--- config.mk ---
export PLATFORM = asap7
export DESIGN_NAME = symbol_ram_write_control_flat
export DESIGN_NICKNAME = d
export VERILOG_FILES = /design/src/rtl/symbol_ram_write_control_pkg.sv /design/src/rtl/symbol_ram_write_control_if.sv /design/src/rtl/symbol_ram_write_control_ram.sv /design/src/rtl/symbol_ram_write_control.sv /design/src/flat_wrapper.sv
export SDC_FILE = /design/constraint.sdc
export NUM_CORES = 1
export LEC_CHECK = 0
export ABC_AREA = 1
export BUFFER_PORTS_ARGS = -buffer_cell BUFx2_ASAP7_75t_R
export CAP_MARGIN = 15
export CORE_MARGIN = 0.75
export CORE_UTILIZATION = 54
export CORNER = WC
export CTS_CLUSTER_DIAMETER = 50
export DETAILED_ROUTE_END_ITERATION = 10
export PLACE_DENSITY = 0.77
export SYNTH_ARGS = -nofsm -noshare
export SYNTH_HDL_FRONTEND = slang
export SYNTH_HIERARCHICAL = 1
export SYNTH_MINIMUM_KEEP_SIZE = 0
export SYNTH_SLANG_ARGS = --single-unit
--- constraint.sdc ---
# times in ps, capacitances in fF
create_clock -name clk -period 381 [get_ports clk]
set_clock_uncertainty 15 [all_clocks]
set_input_delay 38.1 -clock clk [delete_from_list [all_inputs] [get_ports clk]]
set_output_delay 38.1 -clock clk [all_outputs]
set_load 0.5 [all_outputs]
--- src/rtl/symbol_ram_write_control_pkg.sv ---
// Shared definitions for the symbol RAM write controller: default widths,
// FSM state encoding and the symbol value the RAM is cleared to on reset.
// Optional feature macro used by the bundle: WRITE_VERIFY_EN.
package symbol_ram_write_control_pkg;

  localparam int ADDR_W_DEF = 2;
  localparam int DATA_W_DEF = 7;

  localparam logic [DATA_W_DEF-1:0] SYM_CLEAR = 7'h00;

  typedef enum logic [2:0] {
    ST_IDLE   = 3'd0,
    ST_SETUP  = 3'd1,
    ST_WRITE  = 3'd2,
    ST_HOLD1  = 3'd3,
    ST_HOLD2  = 3'd4,
    ST_VERIFY = 3'd5,
    ST_DONE   = 3'd6
  } state_t;

endpackage

--- src/rtl/symbol_ram_write_control_if.sv ---
// Write-request handshake plus the registered read port of the symbol RAM.
// master = game/display logic side, slave = the write controller.
interface symbol_ram_write_control_if
  import symbol_ram_write_control_pkg::*;
#(
  parameter int ADDR_W = ADDR_W_DEF,
  parameter int DATA_W = DATA_W_DEF
) ();

  logic              wr_req;
  logic [ADDR_W-1:0] wr_addr;
  logic [DATA_W-1:0] wr_data;
  logic              busy;
  logic              wr_done;
  logic [ADDR_W-1:0] rd_addr;
  logic [DATA_W-1:0] rd_data;
  logic              verify_err;

  modport master (
    output wr_req, wr_addr, wr_data, rd_addr,
    input  busy, wr_done, rd_data, verify_err
  );

  modport slave (
    input  wr_req, wr_addr, wr_data, rd_addr,
    output busy, wr_done, rd_data, verify_err
  );

endinterface

--- src/rtl/symbol_ram_write_control_ram.sv ---
// Small symbol RAM: 2^ADDR_W x DATA_W, asynchronously cleared by rst.
// One synchronous write port, one registered read-first read port, and
// (only when WRITE_VERIFY_EN is defined) a combinational readback port.
module symbol_ram_write_control_ram
  import symbol_ram_write_control_pkg::*;
#(
  parameter int ADDR_W = ADDR_W_DEF,
  parameter int DATA_W = DATA_W_DEF
) (
  input  logic              clk,
  input  logic              rst,
  input  logic              we,
  input  logic [ADDR_W-1:0] wr_addr,
  input  logic [DATA_W-1:0] wr_data,
  input  logic [ADDR_W-1:0] rd_addr,
  output logic [DATA_W-1:0] rd_data
`ifdef WRITE_VERIFY_EN
  ,
  input  logic [ADDR_W-1:0] vf_addr,
  output logic [DATA_W-1:0] vf_data
`endif
);

  localparam int DEPTH = 1 << ADDR_W;

  logic [DATA_W-1:0] mem [DEPTH];

  // Storage array: cleared on reset, written on the single WRITE-cycle enable.
  always_ff @(posedge clk or posedge rst) begin
    if (rst) begin
      for (int i = 0; i < DEPTH; i++) begin
        mem[i] <= DATA_W'(SYM_CLEAR);
      end
    end else if (we) begin
      mem[wr_addr] <= wr_data;
    end
  end

  // Registered read port; samples the array before this edge's write lands,
  // so a same-address read during WRITE returns the previous contents.
  always_ff @(posedge clk or posedge rst) begin
    if (rst) begin
      rd_data <= DATA_W'(SYM_CLEAR);
    end else begin
      rd_data <= mem[rd_addr];
    end
  end

`ifdef WRITE_VERIFY_EN
  assign vf_data = mem[vf_addr];
`endif

endmodule

--- src/rtl/symbol_ram_write_control.sv ---
// Symbol RAM write controller: accepts one write request at a time from IDLE
// and commits it with a setup / write / two-cycle-hold sequence, then pulses
// wr_done. busy and wr_done are decoded from the state register only.
// Optional feature macro: WRITE_VERIFY_EN inserts a VERIFY state that reads
// the written entry back and raises a sticky verify_err on mismatch.
module symbol_ram_write_control
  import symbol_ram_write_control_pkg::*;
#(
  parameter int ADDR_W = ADDR_W_DEF,
  parameter int DATA_W = DATA_W_DEF
) (
  input  logic                        clk,
  input  logic                        rst,
  symbol_ram_write_control_if.slave   bus
);

  state_t            state;
  state_t            state_nxt;
  logic [ADDR_W-1:0] lat_addr;
  logic [DATA_W-1:0] lat_data;
  logic              accept;
  logic              ram_we;

  // A request is only looked at in IDLE; anything arriving while busy is dropped.
  assign accept = (state == ST_IDLE) && bus.wr_req;
  assign ram_we = (state == ST_WRITE);

  // State register.
  always_ff @(posedge clk or posedge rst) begin
    if (rst) begin
      state <= ST_IDLE;
    end else begin
      state <= state_nxt;
    end
  end

  // Next-state logic: fixed walk through the write sequence.
  always_comb begin
    state_nxt = state;
    case (state)
      ST_IDLE:   if (bus.wr_req) state_nxt = ST_SETUP;
      ST_SETUP:  state_nxt = ST_WRITE;
      ST_WRITE:  state_nxt = ST_HOLD1;
      ST_HOLD1:  state_nxt = ST_HOLD2;
`ifdef WRITE_VERIFY_EN
      ST_HOLD2:  state_nxt = ST_VERIFY;
`else
      ST_HOLD2:  state_nxt = ST_DONE;
`endif
      ST_VERIFY: state_nxt = ST_DONE;
      ST_DONE:   state_nxt = ST_IDLE;
      default:   state_nxt = ST_IDLE;
    endcase
  end

  // Address/data latch: captured once at acceptance, frozen for the sequence.
  always_ff @(posedge clk or posedge rst) begin
    if (rst) begin
      lat_addr <= '0;
      lat_data <= '0;
    end else if (accept) begin
      lat_addr <= bus.wr_addr;
      lat_data <= bus.wr_data;
    end
  end

  assign bus.busy    = (state != ST_IDLE);
  assign bus.wr_done = (state == ST_DONE);

`ifdef WRITE_VERIFY_EN
  logic [DATA_W-1:0] vf_data;
  logic              verify_err;

  // Sticky readback flag: cleared by a new accepted request, set on mismatch.
  always_ff @(posedge clk or posedge rst) begin
    if (rst) begin
      verify_err <= 1'b0;
    end else if (accept) begin
      verify_err <= 1'b0;
    end else if ((state == ST_VERIFY) && (vf_data != lat_data)) begin
      verify_err <= 1'b1;
    end
  end

  assign bus.verify_err = verify_err;
`else
  assign bus.verify_err = 1'b0;
`endif

  symbol_ram_write_control_ram #(
    .ADDR_W (ADDR_W),
    .DATA_W (DATA_W)
  ) u_ram (
    .clk     (clk),
    .rst     (rst),
    .we      (ram_we),
    .wr_addr (lat_addr),
    .wr_data (lat_data),
    .rd_addr (bus.rd_addr),
    .rd_data (bus.rd_data)
`ifdef WRITE_VERIFY_EN
    ,
    .vf_addr (lat_addr),
    .vf_data (vf_data)
`endif
  );

endmodule

--- src/flat_wrapper.sv ---
// flat-port wrapper written by rule: the top's interface ports become plain ports
module symbol_ram_write_control_flat import symbol_ram_write_control_pkg::*;
#(
  parameter int ADDR_W = ADDR_W_DEF,
  parameter int DATA_W = DATA_W_DEF
)
  (clk, rst, bus_wr_req, bus_wr_addr, bus_wr_data, bus_rd_addr, bus_busy, bus_wr_done, bus_rd_data, bus_verify_err);
  symbol_ram_write_control_if #(.ADDR_W(ADDR_W), .DATA_W(DATA_W)) bus_i ();
  input  logic clk;
  input  logic rst;
  input wire logic [$bits(bus_i.wr_req)-1:0] bus_wr_req;
  input wire logic [$bits(bus_i.wr_addr)-1:0] bus_wr_addr;
  input wire logic [$bits(bus_i.wr_data)-1:0] bus_wr_data;
  input wire logic [$bits(bus_i.rd_addr)-1:0] bus_rd_addr;
  output wire logic [$bits(bus_i.busy)-1:0] bus_busy;
  output wire logic [$bits(bus_i.wr_done)-1:0] bus_wr_done;
  output wire logic [$bits(bus_i.rd_data)-1:0] bus_rd_data;
  output wire logic [$bits(bus_i.verify_err)-1:0] bus_verify_err;
  assign bus_i.wr_req = bus_wr_req;
  assign bus_i.wr_addr = bus_wr_addr;
  assign bus_i.wr_data = bus_wr_data;
  assign bus_i.rd_addr = bus_rd_addr;
  assign bus_busy = bus_i.busy;
  assign bus_wr_done = bus_i.wr_done;
  assign bus_rd_data = bus_i.rd_data;
  assign bus_verify_err = bus_i.verify_err;
  symbol_ram_write_control #(.ADDR_W(ADDR_W), .DATA_W(DATA_W)) u_core (.clk(clk), .rst(rst), .bus(bus_i));
endmodule
After elaboration in Yosys (flattened, before gate mapping)
Cells that the tools add are included.
{ "totals": {"register_bits": 47, "input_bits": 14, "out_inout_bits": 10, "elab_cells": 33} }
{ "op_classes": {"magnitude_cmp": 3, "n_eq_ne": 7, "mux": 8, "n_bitwise": 2, "n_reduce_logical": 5} }
{ "op_table": {"columns": ["op", "n"], "rows": [
  ["$bwmux 28", 1],
  ["$mux 7", 3],
  ["$pmux 3 s5", 1],
  ["$bmux 7 s2", 1],
  ["$demux 7 s2", 1],
  ["$eq 3x3->1 const B", 3],
  ["$eq 3x2->1 const B", 2],
  ["$ge 3x3->1 const B", 2],
  ["$not 2->3", 2],
  ["$eq 3x1->1 const B", 1],
  ["$logic_not 3->1", 1],
  ["$lt 3x1->1 const B", 1],
  ["$mux 3", 1],
  ["$reduce_bool 3->1", 1],
  ["$logic_and 1x1->1", 2],
  ["$ne 2x2->1 const B", 1],
  ["$reduce_or 2->1", 1]
]} }

Longest topological paths before layout
Gate-level depths: netlist (run 1).
{ "depth": {"ltp_word": 6, "mapped_depth": 7} }

By module
The synthesis (run 1) kept the hierarchy.
{ "modules_own_cells": {"columns": ["module", "n_inst", "cells_each", "area_per_inst_um2"], "rows": [
  ["symbol_ram_write_control_ram", 1, 221, 31.989],
  ["symbol_ram_write_control", 1, 67, 9.535]
]} }

Worst setup path before layout (run 1)
OpenSTA, ideal clock, no wires.
{ "synth_timing": {"kind": "register -> register", "startpoint": "register u_core.state[2]", "endpoint": "register u_core/u_ram/mem[5] in the netlist's numbering", "setup_ps": 38.0, "arrival_ps": 356.6, "t_required_ps": 328.0, "path_slack_ps": -28.6, "path_stages_with_launch": 7, "synth_period_minus_slack_ps": 409.6, "cell_sequence": "DFFASRHQNx1 NAND2x2 NOR2x1 NAND2x2 BUFx3 OAI21x1 OAI21x1"} }
{ "synth_between": {"elab_chain_cells": 1} }
{ "synth_rtl": {"columns": ["item", "line_no", "rtl"], "rows": [
  ["start: declaration", "symbol_ram_write_control.sv:17", "state_t state;"],
  ["start signal: assignment", "symbol_ram_write_control.sv:33", "state <= state_nxt;"],
  ["$eq 3x2->1", "symbol_ram_write_control.sv:26", "assign ram_we = (state == ST_WRITE);"],
  ["via u_core.ram_we", "symbol_ram_write_control.sv:22", "logic ram_we;"],
  ["end signal: indexed assignment", "symbol_ram_write_control_ram.sv:32", "mem[i] <= DATA_W'(SYM_CLEAR);"],
  ["end signal: indexed assignment", "symbol_ram_write_control_ram.sv:35", "mem[wr_addr] <= wr_data;"],
  ["end: declaration", "symbol_ram_write_control_ram.sv:26", "logic [DATA_W-1:0] mem [DEPTH];"]
]} }
The timed path passes the listed nets, and every way through them passes these cells.
A chain may end at the register's enable or synchronous reset.

Worst setup path in the final report (run 1)
{ "layout_timing": {"startpoint": "register u_core.state[2]", "endpoint": "register u_core/u_ram/mem[21] in the netlist's numbering"} }
The elaborated chain is that of the path after synthesis.

==> impl_metrics.tcl, run 1 <==
set metrics [dict create \
    clock_power_share_pct 8.5 \
    grt_start_max_net_pins 36 \
    synthCells 288 \
    r2r_slack_ps 4 \
    p_comb_share_pct 55.7 \
    layout_commonest_cell "OAI21x1" \
    final.setup.tns_ps 0 \
    m4WireLength_um 36 \
    grt_pass1_wl_um 1120 \
    hold_violations 0 \
    numCtsBuffers 5 \
    multi_input_area_um2 18.1 \
    die_y_um 10.3 \
    yosys.area_share.simple_pct 21.6 \
    vias 2607 \
    wl_m3_um 359 \
    status "finished clean" \
    synth_area_per_cell_um2 0.144 \
    drt-wirelength-per-cell_um 1.46 \
    top_layer_used "M5" \
    fill_cells 389 \
    die_area_um2 105 \
    clk_latency_ps 81 \
    final_cell_mix "OAI21x1, INVx1, BUFx2" \
    ant_nets 0 \
    die_w_um 10.3 \
    layout-drive-gt1-share_pct 25.7 \
    cp_max_fo 14 \
    final_nets 400 \
    p_per_area_nw_per_um2 11100 \
    p_leak_nw 401 \
    synth_area_um2 41.5 \
    r2r_cells 8 \
    maxSlewViolCount 0 \
    synth-xor-area-share_pct 0 \
    pwr-share-seq_pct 35.8 \
    whs_ps 6.60 \
    clk_path_buf_depth 2 \
    fmax_mhz 2650 \
    setup_viol 0 \
    timing.final.ws_setup_ps 3.90 \
    placed_area_um2 45.4 \
    first_global_vias 2521 \
    hold_class "in2reg" \
    clock_sinks 47 \
    diodes 0 \
    switchingPower_mw 0.253 \
    worstMarginPinSlew_ps 245 \
    seq_area_um2 17.8 \
    route.detailed.drc 0 \
    htree_num_levels 2 \
    core-area_um2 75.6 \
    yosysSeqAreaShare_pct 42.9 \
    path_buf_inv 3 \
    min_path_cells 4 \
    drtPass1Iterations 4 \
    num_io_pins 24 \
    m2Wirelength_um 248 \
    intPower_mw 0.289 \
    final_util_pct 64.5 \
    yosysWarnings 34 \
    cp_slowest_cell "DFFASRHQNx1" \
    cp_top_family "simple AND/OR/NAND/NOR gates" \
    required_ps 445 \
    path_cells "BUFx3 -> NAND2x2 -> NOR2x2 -> INVx3 -> NOR2x2 -> BUFx10 -> NAND3x1 -> NAND2x2" \
    track_usage_pct 8.07 \
    yosysUniqueCellTypes 22 \
    synth-adder-area-share_pct 0 \
    cap_violations 0 \
    critPathKind "reg2reg" \
    rows 32 \
    syn_to_final_growth_pct 17.3 \
    min_period_over_period_pct 99.0 \
    path_clk_slew_ps 61 \
    ys_seq_elements 47 \
    switching_share_pct 46.6 \
    synth_compound_area_share_pct 21.5 \
    place_congestion 0.539 \
    wl_um 657 \
    cp-start-kind "register" \
    ir_worst_vdd_mv 4.10 \
    viasPerCell 5.81 \
    stdcell_area_um2 48.7 \
    critical_path.max_stage_delay_ps 107 \
    cts_tree "built" \
    place_inst 412 \
    synth_comb_area_leader "simple AND/OR/NAND/NOR gates" \
    final_cells 449 \
    end_kind "register" \
    clock-root-buffer "BUFx2" \
    cp.arrival_ps 441 \
    power_mw 0.543 \
    dp_slack_ps 12.6 \
    fin_crit_ps 377 \
    drt_iter0_markers 15 \
    portBuffers 22 \
    path_depth 8 \
    overflow 0 \
    initial_core_util_pct 54.9 \
    place_hpwl_um 438 \
    slew-limit-headroom_pct 23.4 \
]
-- cell families (layout without fill, tap and decap cells) --
kind of cell | count (synthesis) | after routing
flops | 47 | 47
other cells | 3 | 48
simple gates | 74 | 74
buf+inv | 87 | 139
compound gates | 77 | 77
-- Yosys cell counts --
cell	n	area [um^2]
AND3x1	1	0.0875
AO21x1	2	0.175
BUFx12f	4	1.05
BUFx2	1	0.0729
BUFx3	2	0.175
BUFx4f	4	0.467
BUFx6f	4	0.583
DFFASRHQNx1	47	17.8
INVx1	64	2.80
INVx2	5	0.292
INVx3	1	0.0729
INVx4	2	0.175
NAND2x1	4	0.350
NAND2x2	15	2.19
NAND3x1	13	2.08
NAND3x2	3	0.875
NOR2x1	36	3.15
NOR2x2	1	0.146
OAI21x1	75	8.75
OR3x1	1	0.0875
TIEHIx1	2	0.0875
TIELOx1	1	0.0437
-- tightest hold or removal path, stage by stage --
cell and delay [ps]:
BUFx2 47, OAI21x1 21, NOR2x1 15, NOR2x1 16
-- state kept, by name (all words and copies together) (netlist names) --
name                  cells
u_core/state              3
u_core/u_ram/mem         28
u_core/lat_addr           2
u_core/u_ram/rd_data      7
u_core/lat_data           7
-- power by group through the flow --
stage	logic [mW]	clock network (mW)	registers [mW]
after floorplan	0.263	0	0.198
after global placement	0.269	0	0.198
after detailed placement	0.273	0	0.199
after CTS	0.282	0.0460	0.194
after global routing	0.320	0.0496	0.197
final	0.302	0.0459	0.194
-- timing repair --
| item | 4_1_cts | 5_1_grt |
|---|---|---|
| hold endpoints to repair | 57 | 1 |
| hold buffers | 21 | 1 |
| setup buffers | 3 | 6 |
| pin swaps | 2 | 2 |
| endpoints found under the setup margin | 2 | 25 |
| resized for setup | 1 | 8 |
| cloned | 0 | 0 |
-- metal layers --
metal	global-route usage (%)	up-vias
M1	-	1010
M2	17.8	1473
M3	17.3	106
M4	2.17	18
M5	1.84	0
M6	0	0
M7	0	-
-- area by class of cell --
| cell class | count | area share [%] |
|---|---|---|
| multi-input combinational | 151 | 37.1 |
| timing repair buffer | 61 | 10.4 |
| tap | 64 | 3.83 |
| inverter | 72 | 6.94 |
| tie | 48 | 4.31 |
| clock buffer | 6 | 0.898 |
| sequential | 47 | 36.6 |
-- final timing paths --
check | startpoint | endpoint
hold / removal | bus_rd_addr[1] | u_core/u_ram/rd_data[4]
min in group asynchronous | rst | u_core/u_ram/mem[24]
max in group asynchronous | rst | u_core/u_ram/mem[22]
hold reg to reg | u_core/u_ram/mem[3] | u_core/u_ram/mem[3]
setup reg to reg | u_core/state[2] | u_core/u_ram/mem[21]
setup / recovery | u_core/state[2] | u_core/u_ram/mem[21]
Note: power is estimated with default switching activity, not from simulation.
==> run 2, diff against run 1 <==
--- a/config.mk
+++ b/config.mk
@@ -13,7 +13,7 @@
 export CORNER = WC
 export CTS_CLUSTER_DIAMETER = 50
 export DETAILED_ROUTE_END_ITERATION = 10
-export PLACE_DENSITY = 0.77
+export PLACE_DENSITY_LB_ADDON = 0.05
 export SYNTH_ARGS = -nofsm -noshare
 export SYNTH_HDL_FRONTEND = slang
 export SYNTH_HIERARCHICAL = 1
==> run 2 against run 1 <==
  * Clock power is 34% higher
  * Sequential share of layout area is 0.57 points lower
  * Final cell count is 2.4% higher
  * Non-clock buffer count is 10 higher
  * Sequential cell count stayed put
  * Setup slack better by 6.7 ps
  * Clock-buffer cell count is 1 higher
  * First-iteration DRC count grew to 3.1 times the previous value
  * Final area is 1.6% higher
  * Critical path type unchanged
==> impl_metrics.tcl, run 2 (synthesized netlist as in run 1, its figures left out) <==
set metrics [dict create \
    drt-wirelength-per-cell_um 1.40 \
    status "finished clean" \
    grt_start_max_net_pins 36 \
    r2r_slack_ps 11 \
    r2r-end "u_core/u_ram/mem[27]" \
    fin_crit_ps 370 \
    clock_power_share_pct 11.0 \
    layout_commonest_cell "OAI21x1" \
    cts_tree "built" \
    place_hpwl_um 442 \
    maxSlewViolCount 0 \
    pwr-share-seq_pct 34.8 \
    min_from "bus_wr_addr[0]" \
    die_w_um 10.3 \
    hold_violations 0 \
    rows 32 \
    wl_m3_um 338 \
    m4WireLength_um 34 \
    hold_class "in2reg" \
    ant_nets 0 \
    cap_violations 0 \
    setup_viol 0 \
    clock-root-buffer "BUFx2" \
    drt_iter0_markers 46 \
    intPower_mw 0.304 \
    route.detailed.drc 0 \
    switching_share_pct 45.2 \
    largestRegisters "u_core/u_ram/mem (28), u_core/lat_data (7), u_core/u_ram/rd_data (7)" \
    clock_sinks 47 \
    core-area_um2 75.6 \
    p_leak_nw 416 \
    hold_end "u_core/lat_addr[0]" \
    die_y_um 10.3 \
    ir_worst_vdd_mv 3.46 \
    die_area_um2 105 \
    grt_pass1_wl_um 1090 \
    r2r_cells 8 \
    layout-drive-gt1-share_pct 27.5 \
    fmax_mhz 2700 \
    htree_num_levels 2 \
    final_nets 410 \
    r2r-start "u_core/state[2]" \
    num_io_pins 24 \
    diodes 0 \
    worstMarginPinSlew_ps 239 \
    vias 2569 \
    path_buf_inv 3 \
    wl_um 645 \
    slew-limit-headroom_pct 25.2 \
    numCtsBuffers 5 \
    largest_reg_flops 28 \
    top_register "u_core/u_ram/mem" \
    m2Wirelength_um 258 \
    final_cell_mix "OAI21x1, BUFx2, INVx1" \
    cp-start-kind "register" \
    syn_to_final_growth_pct 19.2 \
    path_clk_slew_ps 64 \
    first_global_vias 2381 \
    critPathKind "reg2reg" \
    switchingPower_mw 0.252 \
    cp_slowest_cell "DFFASRHQNx1" \
    cp.arrival_ps 413 \
    p_per_area_nw_per_um2 11200 \
    clk_latency_ps 84 \
    cp_top_family "simple AND/OR/NAND/NOR gates" \
    path_cells "BUFx2 -> NAND2x2 -> NOR2x2 -> INVx3 -> NOR2x2 -> BUFx6f -> NAND3x1 -> NAND2x2" \
    portBuffers 22 \
    p_comb_share_pct 54.1 \
    critical_path.max_stage_delay_ps 101 \
    fill_cells 423 \
    clk_path_buf_depth 2 \
    min_period_over_period_pct 97.2 \
    drtPass1Iterations 2 \
    final_util_pct 65.5 \
    place_congestion 0.536 \
    required_ps 423 \
    end_kind "register" \
    cp_max_fo 7 \
    track_usage_pct 7.87 \
    overflow 0 \
    viasPerCell 5.58 \
    power_mw 0.557 \
    initial_core_util_pct 54.9 \
    min_path_cells 5 \
]
[run 2: cell count changes in the layout (fill, tap and decap cells not counted), sizes merged]
cell  change
BUF      +11
[run 2: cell type report]
cell class              instances  area (um^2)  share of cell area (%)
repair buffers                 71         5.64                    11.4
inverters                      72         3.38                    6.83
well taps                      64         1.87                    3.77
tie cells                      48         2.10                    4.24
flip-flops and latches         47         17.8                    36.0
multi-input cells             151         17.9                    36.3
clock buffers                   7        0.744                    1.50
[run 2: how the worst max path moves through the flow]
stage,startpoint,endpoint,cells after the start
after floorplan,u_core/state[2],u_core/u_ram/mem[12],7
after global placement,u_core/state[0],u_core/u_ram/mem[9],5
after detailed placement,u_core/state[0],u_core/u_ram/mem[8],5
after CTS,u_core/state[0],u_core/u_ram/mem[9],6
after global routing,u_core/state[2],u_core/u_ram/mem[15],7
final,u_core/state[2],u_core/u_ram/mem[27],8
[run 2: stage by stage]
step | hold slack (ps) | instance area (um^2) | setup slack [ps] | std cells | setup TNS, ps
final | 5.17 | 49.5 | 10.6 | 460 | 0
after global placement | 54.4 | 45.5 | 20.5 | 412 | 0
after detailed placement | 55.7 | 45.5 | 17.7 | 412 | 0
after CTS | 2.28 | 48.3 | 1.55 | 446 | 0
after global routing | 0.400 | 49.5 | -0.349 | 460 | -0.349
after floorplan | 27.3 | 43.6 | 4.43 | 333 | 0
[run 2: metal layers]
layer	track usage (%)	part of all wire, %
M6	0	0
M2	17.9	40
M3	16.4	52
M7	0	0
M5	2.42	2.0
M4	1.57	5.3
[run 2: repair_timing]
item,in CTS,in global routing
setup buffers,4,10
hold buffers,23,4
endpoints found under the setup margin,2,29
gates resized for setup,2,2
pin swaps,1,1
endpoints found under the hold margin,64,4
cloned,0,0
[run 2: worst register-to-register path, delay by kind of cell (launching register included)]
| family | cells | stage delay (ps) |
|---|---|---|
| and+or+nand+nor | 5 | 127 |
| buffers and inverters | 3 | 103 |
| DFF | 1 | 101 |
[run 2: power by group through the flow]
stage / clock (mW) / sequential (mW) / combinational (mW)
after floorplan: 0 / 0.198 / 0.263
after global placement: 0 / 0.198 / 0.274
after detailed placement: 0 / 0.199 / 0.275
after CTS: 0.0622 / 0.194 / 0.288
after global routing: 0.0656 / 0.197 / 0.319
final: 0.0614 / 0.194 / 0.301
==> run 3, diff against run 2 <==
--- a/config.mk
+++ b/config.mk
@@ -8,7 +8,6 @@
 export ABC_AREA = 1
 export BUFFER_PORTS_ARGS = -buffer_cell BUFx2_ASAP7_75t_R
 export CAP_MARGIN = 15
-export CORE_MARGIN = 0.75
 export CORE_UTILIZATION = 54
 export CORNER = WC
 export CTS_CLUSTER_DIAMETER = 50
==> run 3 against run 2 <==
  * Global-route usage fell by 0.36 points
  * Clock power rose by 0.7%
  * Non-clock buffer count down 8
  * Final area down 0.97%
  * First-iteration DRC count is 72% lower
  * Critical path type unchanged
  * Largest cell class unchanged
  * Largest power group unchanged
==> impl_metrics.tcl, run 3 (synthesized netlist as in run 1, its figures left out) <==
set metrics [dict create \
    status "finished clean" \
    p_per_area_nw_per_um2 11400 \
    cp_max_fo 8 \
    die_w_um 10.8 \
    num_io_pins 24 \
    drt_iter0_markers 13 \
    clock-root-buffer "BUFx2" \
    stdcell_area_um2 49.0 \
    portBuffers 22 \
    viasPerCell 5.58 \
    largestRegisters "u_core/u_ram/mem (28), u_core/lat_data (7), u_core/u_ram/rd_data (7)" \
    dp_slack_ps 17.6 \
    final_nets 402 \
    place_inst 414 \
    die_y_um 10.8 \
    r2r-end "u_core/u_ram/mem[18]" \
    fmax_mhz 2620 \
    initial_core_util_pct 55.3 \
    slew-limit-headroom_pct 25.5 \
    critical_path.max_stage_delay_ps 109 \
    min_from "bus_rd_addr[1]" \
    layout_commonest_cell "OAI21x1" \
    whs_ps 0.282 \
    place_congestion 0.559 \
    cp_top_family "flip-flops" \
    seq_area_um2 17.8 \
    min_period_over_period_pct 100 \
    end_kind "register" \
    ir_worst_vdd_mv 3.19 \
    drtPass1Iterations 3 \
    rows 32 \
    hold_violations 0 \
    required_ps 421 \
    r2r_cells 7 \
    diodes 0 \
    fill_cells 415 \
    power_mw 0.557 \
    clock_sinks 47 \
    clk_latency_ps 84 \
    placed_area_um2 45.6 \
    core-area_um2 75.1 \
    maxSlewViolCount 0 \
    top_register "u_core/u_ram/mem" \
    worstMarginPinSlew_ps 238 \
    syn_to_final_growth_pct 18.0 \
    vias 2527 \
    place_hpwl_um 458 \
    overflow 0 \
    cp-start-kind "register" \
    rsz0062_at_grt "true" \
    cts_tree "built" \
    grt_start_max_net_pins 36 \
    die_area_um2 116 \
    path_clk_slew_ps 65 \
    timing.final.ws_setup_ps 0.00253 \
    first_global_vias 2356 \
    track_usage_pct 7.52 \
    setup_viol 0 \
    fin_crit_ps 381 \
    final_cell_mix "OAI21x1, BUFx2, INVx1" \
    route.detailed.drc 0 \
    r2r-start "u_core/state[2]" \
    cp.arrival_ps 421 \
    hold_class "in2reg" \
    largest_reg_flops 28 \
    cp_slowest_cell "DFFASRHQNx1" \
    r2r_slack_ps 0.003 \
    wl_um 648 \
    numCtsBuffers 5 \
    clk_path_buf_depth 2 \
    htree_num_levels 2 \
    multi_input_area_um2 17.9 \
    cap_violations 0 \
    ant_nets 0 \
    min_path_cells 4 \
    grt_pass1_wl_um 1090 \
    layout-drive-gt1-share_pct 26.2 \
    p_leak_nw 405 \
    critPathKind "reg2reg" \
    hold_end "u_core/u_ram/rd_data[4]" \
    final_cells 453 \
    drt-wirelength-per-cell_um 1.43 \
    path_buf_inv 2 \
    path_cells "BUFx2 -> NAND2x2 -> NOR2x2 -> NAND2x2 -> BUFx3 -> OAI21x1 -> OAI21x1" \
]
## run 3: changes by cell type in the layout (fill, tap and decap cells not counted), sizes merged
| cell | change |
|---|---|
| BUF | -7 |
## run 3: metrics by stage
stage | utilization [%] | setup TNS [ps]
detailed placement | 60.7 | 0
finish | 65.3 | 0
CTS | 64.4 | 0
global placement | 60.7 | 0
floorplan | - | 0
global route | 65.3 | -123
## run 3: final cells by class
| type | count | area share, % |
|---|---|---|
| tap | 64 | 3.81 |
| tie | 48 | 4.28 |
| inverter | 72 | 6.90 |
| clock buffer | 8 | 1.61 |
| timing repair buffer | 63 | 10.4 |
| multi-input combinational | 151 | 36.6 |
| sequential | 47 | 36.3 |
## run 3: worst max-delay path by stage
stage,start,cells after the start,endpoint
3_3_place_gp,u_core/state[0],5,u_core/u_ram/mem[11]
6_report,u_core/state[2],7,u_core/u_ram/mem[18]
5_1_grt,u_core/state[2],7,u_core/u_ram/mem[4]
3_5_place_dp,u_core/state[2],5,u_core/u_ram/mem[11]
4_1_cts,u_core/state[2],6,u_core/u_ram/mem[11]
2_1_floorplan,u_core/state[2],7,u_core/u_ram/mem[12]
## run 3: report_power, final
part	switching [mW]	leakage (nW)	internal [mW]
clock network	0.0355	12.3	0.0263
logic	0.192	289	0.109
registers	0.0254	103	0.168
total	0.253	405	0.304
## run 3: what timing repair did
action,in CTS,in global routing
pin swaps,2,2
setup buffers,4,5
resized for setup,2,3
hold buffers,22,0
setup endpoints to repair,2,26
hold endpoints to repair,57,0
## run 3: layer usage
metal	routed length [um]	share of wire, %	vias up	global-route usage [%]
M6	0	0	0	0
M7	0	0	-	0
M2	251	39	1420	16.9
M4	40	6.2	13	2.33
M3	343	53	76	15.7
M5	13	2.0	0	1.75
M1	-	-	1018	-
## run 3: worst reg2reg max path, delay by kind of cell (launching register included)
kind            cells  stage delay [ps]
flops               1              109
buf+inv             2               96
simple gates        3               91
compound gates      2               42
